**config.mk**
```make
export PLATFORM = ihp-sg13g2
export DESIGN_NAME = feature_read_ctrl
export DESIGN_NICKNAME = d
export VERILOG_FILES = /design/src/rtl/feature_read_ctrl.sv
export SDC_FILE = /design/constraint.sdc
export NUM_CORES = 1
export LEC_CHECK = 0
export ABC_CLOCK_PERIOD_IN_PS = 2250
export BUFFER_PORTS_ARGS = -buffer_cell sg13g2_buf_4
export CORE_AREA = 30 30 160 163
export CTS_CLUSTER_DIAMETER = 200
export CTS_CLUSTER_SIZE = 4
export DETAILED_ROUTE_END_ITERATION = 10
export DIE_AREA = 0 0 190 193
export GPL_TIMING_DRIVEN = 0
export PLACE_DENSITY_LB_ADDON = 0.3
export SETUP_SLACK_MARGIN = 0.4
export SYNTH_ARGS = -nofsm -noshare
export SYNTH_HDL_FRONTEND = slang
export SYNTH_SLANG_ARGS = --single-unit
```
**constraint.sdc**
```tcl
create_clock -name clk -period 2.25 [get_ports clk]
set_clock_uncertainty 0.05 [all_clocks]
set_input_delay 0.225 -clock clk [delete_from_list [all_inputs] [get_ports clk]]
set_output_delay 0.225 -clock clk [all_outputs]
set_load 0.01 [all_outputs]
```
**src/rtl/feature_read_ctrl.sv**
```systemverilog
// Feature-buffer read controller: walks W lines of W words out of ping-pong line
// buffers and flags the deliveries that complete a KxK convolution window.
`ifndef Tn
`define Tn 8
`endif
`ifndef FEATURE_WIDTH
`define FEATURE_WIDTH 8
`endif
`ifndef KERNEL_SIZE
`define KERNEL_SIZE 5
`endif

module feature_read_ctrl #(
   parameter int Tn            = `Tn,
   parameter int FEATURE_WIDTH = `FEATURE_WIDTH,
   parameter int KERNEL_SIZE   = `KERNEL_SIZE,
   parameter int ADDR_WIDTH    = 8
) (
   input  logic                  clk,
   input  logic                  rst_n,
   input  logic                  start,
   input  logic [2:0]            current_kernel_size,
   input  logic [7:0]            feature_size,
   input  logic [1:0]            buf_ready,
   output logic [1:0]            buf_release,
   output logic                  mem_rd_en,
   output logic [ADDR_WIDTH-1:0] mem_rd_addr,
   output logic                  input_buffer_select,
   output logic                  line_buffer_enable,
   output logic                  window_valid,
   output logic                  busy,
   output logic                  done
);

   typedef enum logic [2:0] {
      S_IDLE, S_WAIT_BUF, S_READ, S_RELEASE, S_FINISH
   } state_t;

   state_t     state_q, state_d;
   logic [7:0] w_q, w_d;
   logic [2:0] k_q, k_d;
   logic [7:0] line_cnt_q, line_cnt_d;
   logic [7:0] col_cnt_q, col_cnt_d;
   logic       rd_buf_q, rd_buf_d;
   logic       lbe_q, ibs_q, win_q, win_d;
   logic [7:0] w_m1, k_m1;

   // Word-width / kernel-limit parameters only size the datapath outside this block.
   logic unused_params;
   assign unused_params = (Tn > 0) ^ (FEATURE_WIDTH > 0) ^ (KERNEL_SIZE > 0);

   assign w_m1 = w_q - 8'd1;
   assign k_m1 = {5'd0, k_q} - 8'd1;

   always_ff @(posedge clk or negedge rst_n) begin
      if (!rst_n) begin
         state_q    <= S_IDLE;
         w_q        <= '0;
         k_q        <= '0;
         line_cnt_q <= '0;
         col_cnt_q  <= '0;
         rd_buf_q   <= 1'b0;
         lbe_q      <= 1'b0;
         ibs_q      <= 1'b0;
         win_q      <= 1'b0;
      end else begin
         state_q    <= state_d;
         w_q        <= w_d;
         k_q        <= k_d;
         line_cnt_q <= line_cnt_d;
         col_cnt_q  <= col_cnt_d;
         rd_buf_q   <= rd_buf_d;
         lbe_q      <= mem_rd_en;
         ibs_q      <= rd_buf_q;
         win_q      <= win_d;
      end
   end

   always_comb begin
      state_d     = state_q;
      w_d         = w_q;
      k_d         = k_q;
      line_cnt_d  = line_cnt_q;
      col_cnt_d   = col_cnt_q;
      rd_buf_d    = rd_buf_q;
      win_d       = 1'b0;
      buf_release = 2'b00;
      mem_rd_en   = 1'b0;
      mem_rd_addr = '0;
      done        = 1'b0;
      busy        = (state_q != S_IDLE);
      case (state_q)
         S_IDLE: begin
            if (start) begin
               w_d        = feature_size;
               k_d        = current_kernel_size;
               line_cnt_d = '0;
               col_cnt_d  = '0;
               rd_buf_d   = 1'b0;
               // Degenerate pass: nothing to read, just signal completion.
               if (feature_size == 8'd0 || current_kernel_size == 3'd0) state_d = S_FINISH;
               else                                                   state_d = S_WAIT_BUF;
            end
         end
         S_WAIT_BUF: begin
            if (buf_ready[rd_buf_q]) begin
               col_cnt_d = '0;
               state_d   = S_READ;
            end
         end
         S_READ: begin
            mem_rd_en   = 1'b1;
            mem_rd_addr = ADDR_WIDTH'(col_cnt_q);
            // Tagged now, presented one cycle later alongside the read data.
            win_d       = (line_cnt_q >= k_m1) && (col_cnt_q >= k_m1);
            if (col_cnt_q == w_m1) state_d = S_RELEASE;
            else                   col_cnt_d = col_cnt_q + 8'd1;
         end
         S_RELEASE: begin
            buf_release[rd_buf_q] = 1'b1;
            rd_buf_d   = ~rd_buf_q;
            line_cnt_d = line_cnt_q + 8'd1;
            if (line_cnt_d == w_q) state_d = S_FINISH;
            else                   state_d = S_WAIT_BUF;
         end
         S_FINISH: begin
            done    = 1'b1;
            state_d = S_IDLE;
         end
         default: state_d = S_IDLE;
      endcase
   end

   assign line_buffer_enable  = lbe_q;
   assign input_buffer_select = ibs_q;
   assign window_valid        = win_q;

endmodule

```
==> impl_metrics.json, run 1 <==
{
  "io_pins": 32,
  "fp-row-count": 35,
  "clk_pin_slew_ns": 0.05,
  "gp_congestion": 0.503,
  "fp.dieH_um": 193,
  "fillers": 1196,
  "drv_fanout": 0,
  "tns_ns": 0,
  "status": "complete, no violations",
  "htree_levels": 3,
  "min_path_type": "in2reg",
  "fmax_ghz": 0.586,
  "post-route-period-util_pct": 75.9,
  "hp-start": "current_kernel_size[0]",
  "drcViolationCount": 0,
  "critPathTopFamily": "compound AO/OA/AOI/OAI gates",
  "multiInputGateArea_sq_um": 2200,
  "path_common_cell": "a21o_1",
  "ys_warn_count": 1,
  "r2r_setup_slack_ns": 0.54,
  "worstMarginPinSlew_ns": 0.365,
  "hold_viol": 0,
  "grt_max_degree": 9,
  "synth_seq_cells": 34,
  "vias": 2105,
  "grt_overflow_total": 0,
  "die_w_um": 190,
  "seqCellArea_sq_um": 1670,
  "synth_compound_area_share_pct": 14.4,
  "ctsLongestPathBuffers": 2,
  "wl_per_cell_um": 27.2,
  "crit_buf_inv": 4,
  "synth_xor_area_share_pct": 4.23,
  "cpMaxStageDelayCell": "a221oi_1",
  "p_leak_uw": 0.781,
  "cts_tree": "done",
  "cts-root-buf": "buf_4",
  "grt_pass1_vias": 2223,
  "rsz0062_at_grt": "no",
  "layout_commonest_cell": "buf_4",
  "syn_area_sq_um": 4110,
  "dp_hpwl_um": 7340,
  "worstReg2RegStart": "col_cnt_q[1]$_DFFE_PN0P_",
  "path_class": "reg2reg",
  "drtPass1Iterations": 4,
  "synthCells": 272,
  "syn_to_final_growth_pct": 19.9,
  "setup_violations": 0,
  "slew_viol_final": 0,
  "worstSkewPairLatency_ns": 0.23,
  "via_per_inst": 6.12,
  "final_nets": 356,
  "holdBufCountCts": 0,
  "required_ns": 2.31,
  "slowest_delay_ns": 0.22,
  "yosys.area_share.simple_pct": 28.3,
  "drive_gt1_share_pct": 15.4,
  "numCtsBuffers": 9,
  "synth_comb_area_leader": "simple AND/OR/NAND/NOR gates",
  "synth_mux_area_share_pct": 6.22,
  "drtAntennaViolNets": 0,
  "io_buffers": 31,
  "power_density_nw_per_um2": 516,
  "ys_seq_area_share_pct": 40.5,
  "worst_slew_margin_rel_pct": 85.4,
  "die_area_sq_um": 36700,
  "cts.sinks": 34,
  "period_minus_slack_ns": 1.71,
  "end_kind": "flip-flop",
  "min_to": "k_q[0]$_DFFE_PN0P_",
  "peakVddDrop_v": 0.00338,
  "crit_chain": "buf_2 -> buf_1 -> nor2b_1 -> a22oi_1 -> a21o_1 -> a221oi_1 -> and2_1 -> buf_8 -> buf_2 -> a21o_1 -> a21o_1",
  "totalWireLength_um": 9360,
  "synth_cell_type_count": 30,
  "drv_cap": 0,
  "insertedDiodeCount": 0,
  "grt_pass1_wl_um": 14800,
  "reg2reg_to": "state_q[0]$_DFFE_PN0P_",
  "syn_avg_cell_area_sq_um": 15.1,
  "crit_arrival_ns": 1.77,
  "drtIter0Drc": 113,
  "min_path_cells": 2,
  "synth_fp_nets": 288,
  "worstRegToRegCells": 11,
  "hold-worst-slack_ns": 0.141,
  "nWellTaps": 0,
  "core_sq_um": 17100,
  "antenna_found_initial": 0,
  "startpoint_type": "flip-flop",
  "grt_use_total_pct": 3.62,
  "crit_fanout": 8,
  "initial_core_util_pct": 24.0,
  "layout_common_cells": "40 x buf_4, 34 x buf_1, 34 x dfrbpq_1, 23 x o21ai_1, 21 x nand2_1"
}
synthesized netlist by cell type:
master / count / share of area (%)
a21o_1: 15 / 4.6
a21oi_1: 11 / 2.4
a221oi_1: 2 / 0.71
a22oi_1: 6 / 1.6
and2_1: 11 / 2.4
and3_1: 3 / 0.93
buf_1: 10 / 1.8
buf_2: 2 / 0.44
buf_8: 4 / 2.3
dfrbpq_1: 34 / 40
inv_1: 14 / 1.9
mux2_1: 13 / 5.7
mux2_2: 1 / 0.49
nand2_1: 21 / 3.7
nand2b_1: 6 / 1.3
nand3_1: 11 / 2.4
nand3b_1: 2 / 0.62
nand4_1: 9 / 2.4
nor2_1: 21 / 3.7
nor2b_1: 7 / 1.5
nor3_1: 12 / 2.6
nor4_1: 11 / 2.9
nor4_2: 1 / 0.53
o21ai_1: 23 / 5.1
or2_1: 2 / 0.44
or3_1: 3 / 0.93
or3_2: 1 / 0.35
or4_1: 4 / 1.4
xnor2_1: 8 / 2.8
xor2_1: 4 / 1.4
timing repair:
item / CTS / global route
setup buffers: 1 / 6
gates resized for setup: 0 / 3
pin swaps: 1 / 4
endpoints found under the setup margin: 7 / 8
registers in the layout (all words and copies together) (netlist names):
signal / cells
w_q: 8
line_cnt_q: 8
col_cnt_q: 8
input_buffer_select: 1
line_buffer_enable: 1
window_valid: 1
rd_buf_q: 1
k_q: 3
state_q: 3
cell families (layout without fill, tap and decap cells):
family          count (synthesis)  count (layout)
compound gates                 57              57
mux                            14              14
flops                          34              34
simple gates                  125             125
xor+xnor                       12              12
buf+inv                        30             102
routing by layer:
layer / vias up / GRT usage (%) / wire length [um]
Metal1: 1131 / - / -
Metal2: 952 / 8.86 / 5040
Metal3: 22 / 5.96 / 4260
Metal4: 0 / 0 / 64
Metal5: - / 0 / 0
report_power, final:
group / internal, uW / switching, uW
sequential: 1080 / 136
combinational: 493 / 516
clock: 155 / 165
worst reg2reg max path, stage by stage (launching register included):
cell and delay [ns]:
dfrbpq_1 0.18, buf_2 0.07, buf_1 0.15, nor2b_1 0.14, a22oi_1 0.08, a21o_1 0.12, a221oi_1 0.22, and2_1 0.16
buf_8 0.08, buf_2 0.12, a21o_1 0.13, a21o_1 0.10
worst max path at each step:
stage	start	endpoint	slack, ns	cells after the start
5_1_grt	line_cnt_q[1]$_DFFE_PN0P_	state_q[0]$_DFFE_PN0P_	0.41	9
3_3_place_gp	w_q[2]$_DFFE_PN0P_	state_q[0]$_DFFE_PN0P_	0.52	8
3_5_place_dp	w_q[2]$_DFFE_PN0P_	state_q[0]$_DFFE_PN0P_	0.34	9
2_1_floorplan	w_q[2]$_DFFE_PN0P_	state_q[0]$_DFFE_PN0P_	0.84	8
4_1_cts	w_q[2]$_DFFE_PN0P_	state_q[0]$_DFFE_PN0P_	0.40	9
6_report	col_cnt_q[1]$_DFFE_PN0P_	state_q[0]$_DFFE_PN0P_	0.54	11
stage by stage:
stage	utilization (%)	std cells	setup WS, ns	instance area (sq um)	total power, uW
finish	28.8	344	0.542	4930	2540
global route	28.8	344	0.410	4930	2720
CTS	28.4	338	0.402	4870	2550
detailed placement	27.4	322	0.339	4700	2220
global placement	26.6	303	0.516	4560	2170
floorplan	-	272	0.838	4110	1890
layout make-up:
type / instances / share of cell area, %
Multi-Input combinational cell: 208 / 44.6
Sequential cell: 34 / 33.8
Timing Repair Buffer: 57 / 13.0
Buffer: 16 / 3.75
Clock buffer: 9 / 2.65
Inverter: 14 / 1.54
Clock inverter: 6 / 0.662
Note: power is estimated with default switching activity, not from simulation.
==> inputs of run 2 (changes only) <==
ABC_CLOCK_PERIOD_IN_PS = 1500   (was 2250)
clock period = 1.5 ns   (was 2.25 ns; I/O delays follow)
==> run 2 against run 1 <==
  * The flow now finishes with violations (negative setup slack)
  * Fmax is 12% higher
  * Via count up 14%
  * Hold slack got worse by 0.080 ns
  * Register-to-register slack worse by 0.57 ns
  * Power grew 91%
  * Die area stayed put
  * Non-clock buffer count up 53
  * Wire length is 17% higher
  * Final area up 25%
  * Final cell count rose by 15%
  * Critical endpoint unchanged
  * Highest routed layer unchanged
==> impl_metrics.json, run 2 (synthesis results as in run 1) <==
{
  "holdBufCountCts": 0,
  "drv_fanout": 0,
  "wl_per_cell_um": 27.6,
  "path_class": "reg2reg",
  "core_sq_um": 17100,
  "period_minus_slack_ns": 1.52,
  "initial_core_util_pct": 24.0,
  "die_w_um": 190,
  "htree_levels": 3,
  "hold_viol": 0,
  "post-route-period-util_pct": 102,
  "grt_pass1_vias": 2348,
  "dp_hpwl_um": 7810,
  "antenna_found_initial": 0,
  "layout_commonest_cell": "buf_1",
  "io_pins": 32,
  "io_buffers": 31,
  "crit_buf_inv": 3,
  "status": "finished, violations left",
  "rsz0062_at_grt": "yes",
  "slowest_delay_ns": 0.21,
  "gp_congestion": 0.490,
  "drive_gt1_share_pct": 33.5,
  "cts-root-buf": "buf_4",
  "min_path_type": "in2reg",
  "layout_common_cells": "52 x buf_1, 30 x buf_8, 29 x buf_4, 23 x o21ai_1, 20 x dfrbpq_1",
  "reg_top3": "col_cnt_q x8, line_cnt_q x8, w_q x8",
  "ctsLongestPathBuffers": 2,
  "cts_tree": "done",
  "fp.dieH_um": 193,
  "worstMarginPinSlew_ns": 0.338,
  "drtIter0Drc": 126,
  "startpoint_type": "flip-flop",
  "final_nets": 409,
  "place_area_sq_um": 4700,
  "crit_chain": "nor4_2 -> buf_2 -> xnor2_1 -> a221oi_1 -> a221oi_1 -> and2_1 -> buf_8 -> buf_16 -> a21o_1 -> a21o_1",
  "r2r_setup_slack_ns": -0.02,
  "fmax_ghz": 0.656,
  "p_leak_uw": 0.733,
  "via_per_inst": 6.03,
  "final.setup.worst_slack_ns": -0.0238,
  "syn_to_final_growth_pct": 50.5,
  "end_kind": "flip-flop",
  "grt_overflow_total": 0,
  "drtAntennaViolNets": 0,
  "worstSkewPairLatency_ns": 0.23,
  "nWellTaps": 0,
  "final_cell_area_sq_um": 6190,
  "required_ns": 1.57,
  "drv_cap": 0,
  "die_area_sq_um": 36700,
  "utilization_pct": 36.1,
  "clk_pin_slew_ns": 0.05,
  "setup_violations": 4,
  "violations": "negative setup slack",
  "vias": 2395,
  "slew_viol_final": 0,
  "grt_use_total_pct": 3.95,
  "crit_arrival_ns": 1.59,
  "grt_max_degree": 9,
  "numCtsBuffers": 9,
  "grt_pass1_wl_um": 16200,
  "cpMaxStageDelayCell": "dfrbpq_2",
  "drcViolationCount": 0,
  "fp-row-count": 35,
  "drtPass1Iterations": 4,
  "peakVddDrop_v": 0.00626,
  "totalWireLength_um": 10900,
  "insertedDiodeCount": 0,
  "crit_fanout": 8,
  "power_density_nw_per_um2": 783,
  "critPathTopFamily": "compound AO/OA/AOI/OAI gates",
  "cts.sinks": 34,
  "worst_slew_margin_rel_pct": 86.5
}
==> run 2: final timing paths <==
kind,startpoint,endpoint,cells after the start
max,w_q[0]$_DFFE_PN0P_,state_q[0]$_DFFE_PN0P_,10
min,feature_size[5],w_q[5]$_DFFE_PN0P_,2
max reg2reg,w_q[0]$_DFFE_PN0P_,state_q[0]$_DFFE_PN0P_,10
min reg2reg,rd_buf_q$_DFFE_PN0P_,input_buffer_select$_DFF_PN0_,0
max in group asynchronous,rst_n,w_q[2]$_DFFE_PN0P_,3
min in group asynchronous,rst_n,col_cnt_q[3]$_DFFE_PN0P_,2
==> run 2: layer usage <==
| layer | wire [um] | track usage [%] | vias up | part of all wire, % |
|---|---|---|---|---|
| Metal4 | 162 | 0 | 0 | 1.5 |
| Metal1 | - | - | 1242 | - |
| Metal2 | 6260 | 10.2 | 1118 | 57 |
| Metal3 | 4520 | 6.07 | 35 | 41 |
| Metal5 | 0 | 0 | - | 0 |
==> run 2: per-stage QoR <==
step	TNS, ns	setup slack (ns)	std cells	total power [uW]	hold WS, ns
6_report	-0.0560	-0.0238	397	4850	0.0615
4_1_cts	0	0.00327	374	4430	0.0503
2_1_floorplan	0	0.136	272	2840	0.178
3_3_place_gp	-0.489	-0.0762	303	3240	0.193
5_1_grt	-1.04	-0.130	397	5110	0.0421
3_5_place_dp	-2.50	-0.310	322	3360	0.196
==> run 2: final cells by class <==
type                    count  area (sq um)
multi-input cells         208          2320
clock buffers               9           131
clock inverters             6          32.7
flip-flops and latches     34          1690
fillers                  1125         11000
inverters                  14          94.3
repair buffers            110          1630
plain buffers              16           294
==> run 2: timing repair <==
action	CTS	global route
pin swaps	21	32
endpoints found under the hold margin	0	0
setup buffers	37	23
resized for setup	95	44
endpoints found under the setup margin	40	40
==> run 2: power by group <==
part           switching [uW]  internal (uW)
Sequential                180           1640
Combinational            1080           1480
Clock                     239            232
Total                    1490           3350
==> inputs of run 3 (changes only) <==
BUFFER_PORTS_ARGS = default   (was -buffer_cell sg13g2_buf_4)
DONT_BUFFER_PORTS = 1   (was default)
==> run 3 against run 2 <==
  * Clock-buffer cell count increased by 1
  * The run still ends with negative setup slack unresolved
  * Fmax decreased by 2.0%
  * Wire length increased by 6.8%
==> impl_metrics.json, run 3 (synthesis results as in run 1) <==
{
  "status": "finished, violations left",
  "cts_tree": "done",
  "grt_use_total_pct": 4.21,
  "hold_viol": 0,
  "grt_max_degree": 11,
  "post-route-period-util_pct": 104,
  "fp.dieH_um": 193,
  "min_path_type": "in2reg",
  "final_nets": 405,
  "p_leak_uw": 0.742,
  "io_buffers": 0,
  "drv_cap": 0,
  "setup_violations": 4,
  "gp_congestion": 0.484,
  "crit_arrival_ns": 1.63,
  "grt_pass1_wl_um": 16900,
  "drv_fanout": 0,
  "peakVddDrop_v": 0.00801,
  "reg_top3": "col_cnt_q x8, line_cnt_q x8, w_q x8",
  "clk_pin_slew_ns": 0.05,
  "fmax_ghz": 0.643,
  "cts.sinks": 34,
  "required_ns": 1.57,
  "worstSkewPairLatency_ns": 0.24,
  "path_class": "reg2reg",
  "io_pins": 32,
  "core_sq_um": 17100,
  "worst_slew_margin_rel_pct": 85.6,
  "violations": "negative setup slack",
  "syn_to_final_growth_pct": 45.2,
  "drtIter0Drc": 138,
  "final.setup.worst_slack_ns": -0.0547,
  "drcViolationCount": 0,
  "drtAntennaViolNets": 0,
  "worstMarginPinSlew_ns": 0.362,
  "totalWireLength_um": 11700,
  "p_total_uw": 4770,
  "ctsLongestPathBuffers": 2,
  "via_per_inst": 6.20,
  "antenna_found_initial": 0,
  "initial_core_util_pct": 24.0,
  "grt_pass1_vias": 2338,
  "power_density_nw_per_um2": 798,
  "rsz0062_at_grt": "yes",
  "die_area_sq_um": 36700,
  "numCtsBuffers": 9,
  "dp_hpwl_um": 7350,
  "cts-root-buf": "buf_4",
  "grt_overflow_total": 0,
  "htree_levels": 3,
  "die_w_um": 190,
  "startpoint_type": "flip-flop",
  "crit_fanout": 8,
  "period_minus_slack_ns": 1.55,
  "layout_common_cells": "57 x buf_1, 23 x buf_2, 23 x o21ai_1, 22 x dfrbpq_1, 18 x buf_8",
  "nWellTaps": 0,
  "end_kind": "flip-flop",
  "utilization_pct": 34.8,
  "drtPass1Iterations": 4,
  "layout_commonest_cell": "buf_1",
  "insertedDiodeCount": 0,
  "vias": 2442,
  "fillers": 1111,
  "wl_per_cell_um": 29.7,
  "slew_viol_final": 0,
  "fp-row-count": 35,
  "drive_gt1_share_pct": 28.7
}
## run 3: critical path, stage by stage, from the launching register on
cell	delay [ns]
dfrbpq_2	0.21
buf_1	0.09
nor2_1	0.14
xnor2_1	0.13
a22oi_1	0.09
a221oi_1	0.20
and2_2	0.17
buf_8	0.08
buf_16	0.07
buf_1	0.07
nor4_2	0.04
a21o_1	0.11
## run 3: stage by stage
| stage | setup slack (ns) | hold WS [ns] | setup TNS (ns) | instances | instance area (sq um) |
|---|---|---|---|---|---|
| 3_5_place_dp | -0.335 | 0.189 | -2.38 | 286 | 4220 |
| 2_1_floorplan | 0.136 | 0.178 | 0 | 272 | 4120 |
| 5_1_grt | -0.139 | 0.121 | -0.668 | 394 | 5970 |
| 4_1_cts | 0.00985 | 0.00129 | 0 | 368 | 5530 |
| 3_3_place_gp | -0.116 | 0.190 | -0.577 | 272 | 4120 |
| 6_report | -0.0547 | 0.133 | -0.159 | 394 | 5970 |
## run 3: final timing paths
check	from	to	slack, ns	cells after the start
min in group asynchronous	rst_n	col_cnt_q[1]$_DFFE_PN0P_	0.35	1
worst max-delay path	w_q[0]$_DFFE_PN0P_	col_cnt_q[6]$_DFFE_PN0P_	-0.05	11
worst min register to register	rd_buf_q$_DFFE_PN0P_	input_buffer_select$_DFF_PN0_	0.21	0
max in group asynchronous	rst_n	w_q[1]$_DFFE_PN0P_	0.62	2
worst max register to register	w_q[0]$_DFFE_PN0P_	col_cnt_q[6]$_DFFE_PN0P_	-0.05	11
worst min-delay path	buf_ready[1]	state_q[0]$_DFFE_PN0P_	0.13	3
## run 3: layout make-up
cell class / count / area, sq um / share of cell area (%)
inverter: 14 / 99.8 / 1.67
clock buffer: 10 / 138 / 2.31
clock inverter: 6 / 32.7 / 0.547
multi-input combinational: 208 / 2370 / 39.6
sequential: 34 / 1690 / 28.3
buffer: 16 / 265 / 4.43
timing repair buffer: 106 / 1380 / 23.1
## run 3: per-layer routing
layer	up-vias	routed length, um	track usage [%]
Metal4	2	347	0
Metal1	1235	-	-
Metal5	-	1	0
Metal3	82	4790	6.34
Metal2	1123	6550	11.1
## run 3: timing repair
item / 4_1_cts / 5_1_grt
endpoints found under the hold margin: 11 / 1
setup buffers: 51 / 22
setup endpoints to repair: 40 / 39
hold buffers: 15 / 1
pin swaps: 27 / 30
gates resized for setup: 101 / 35
## run 3: power by group
part           switching, uW  internal (uW)  total, uW
sequential               185           1640       1820
combinational           1060           1380       2450
clock                    255            240        495
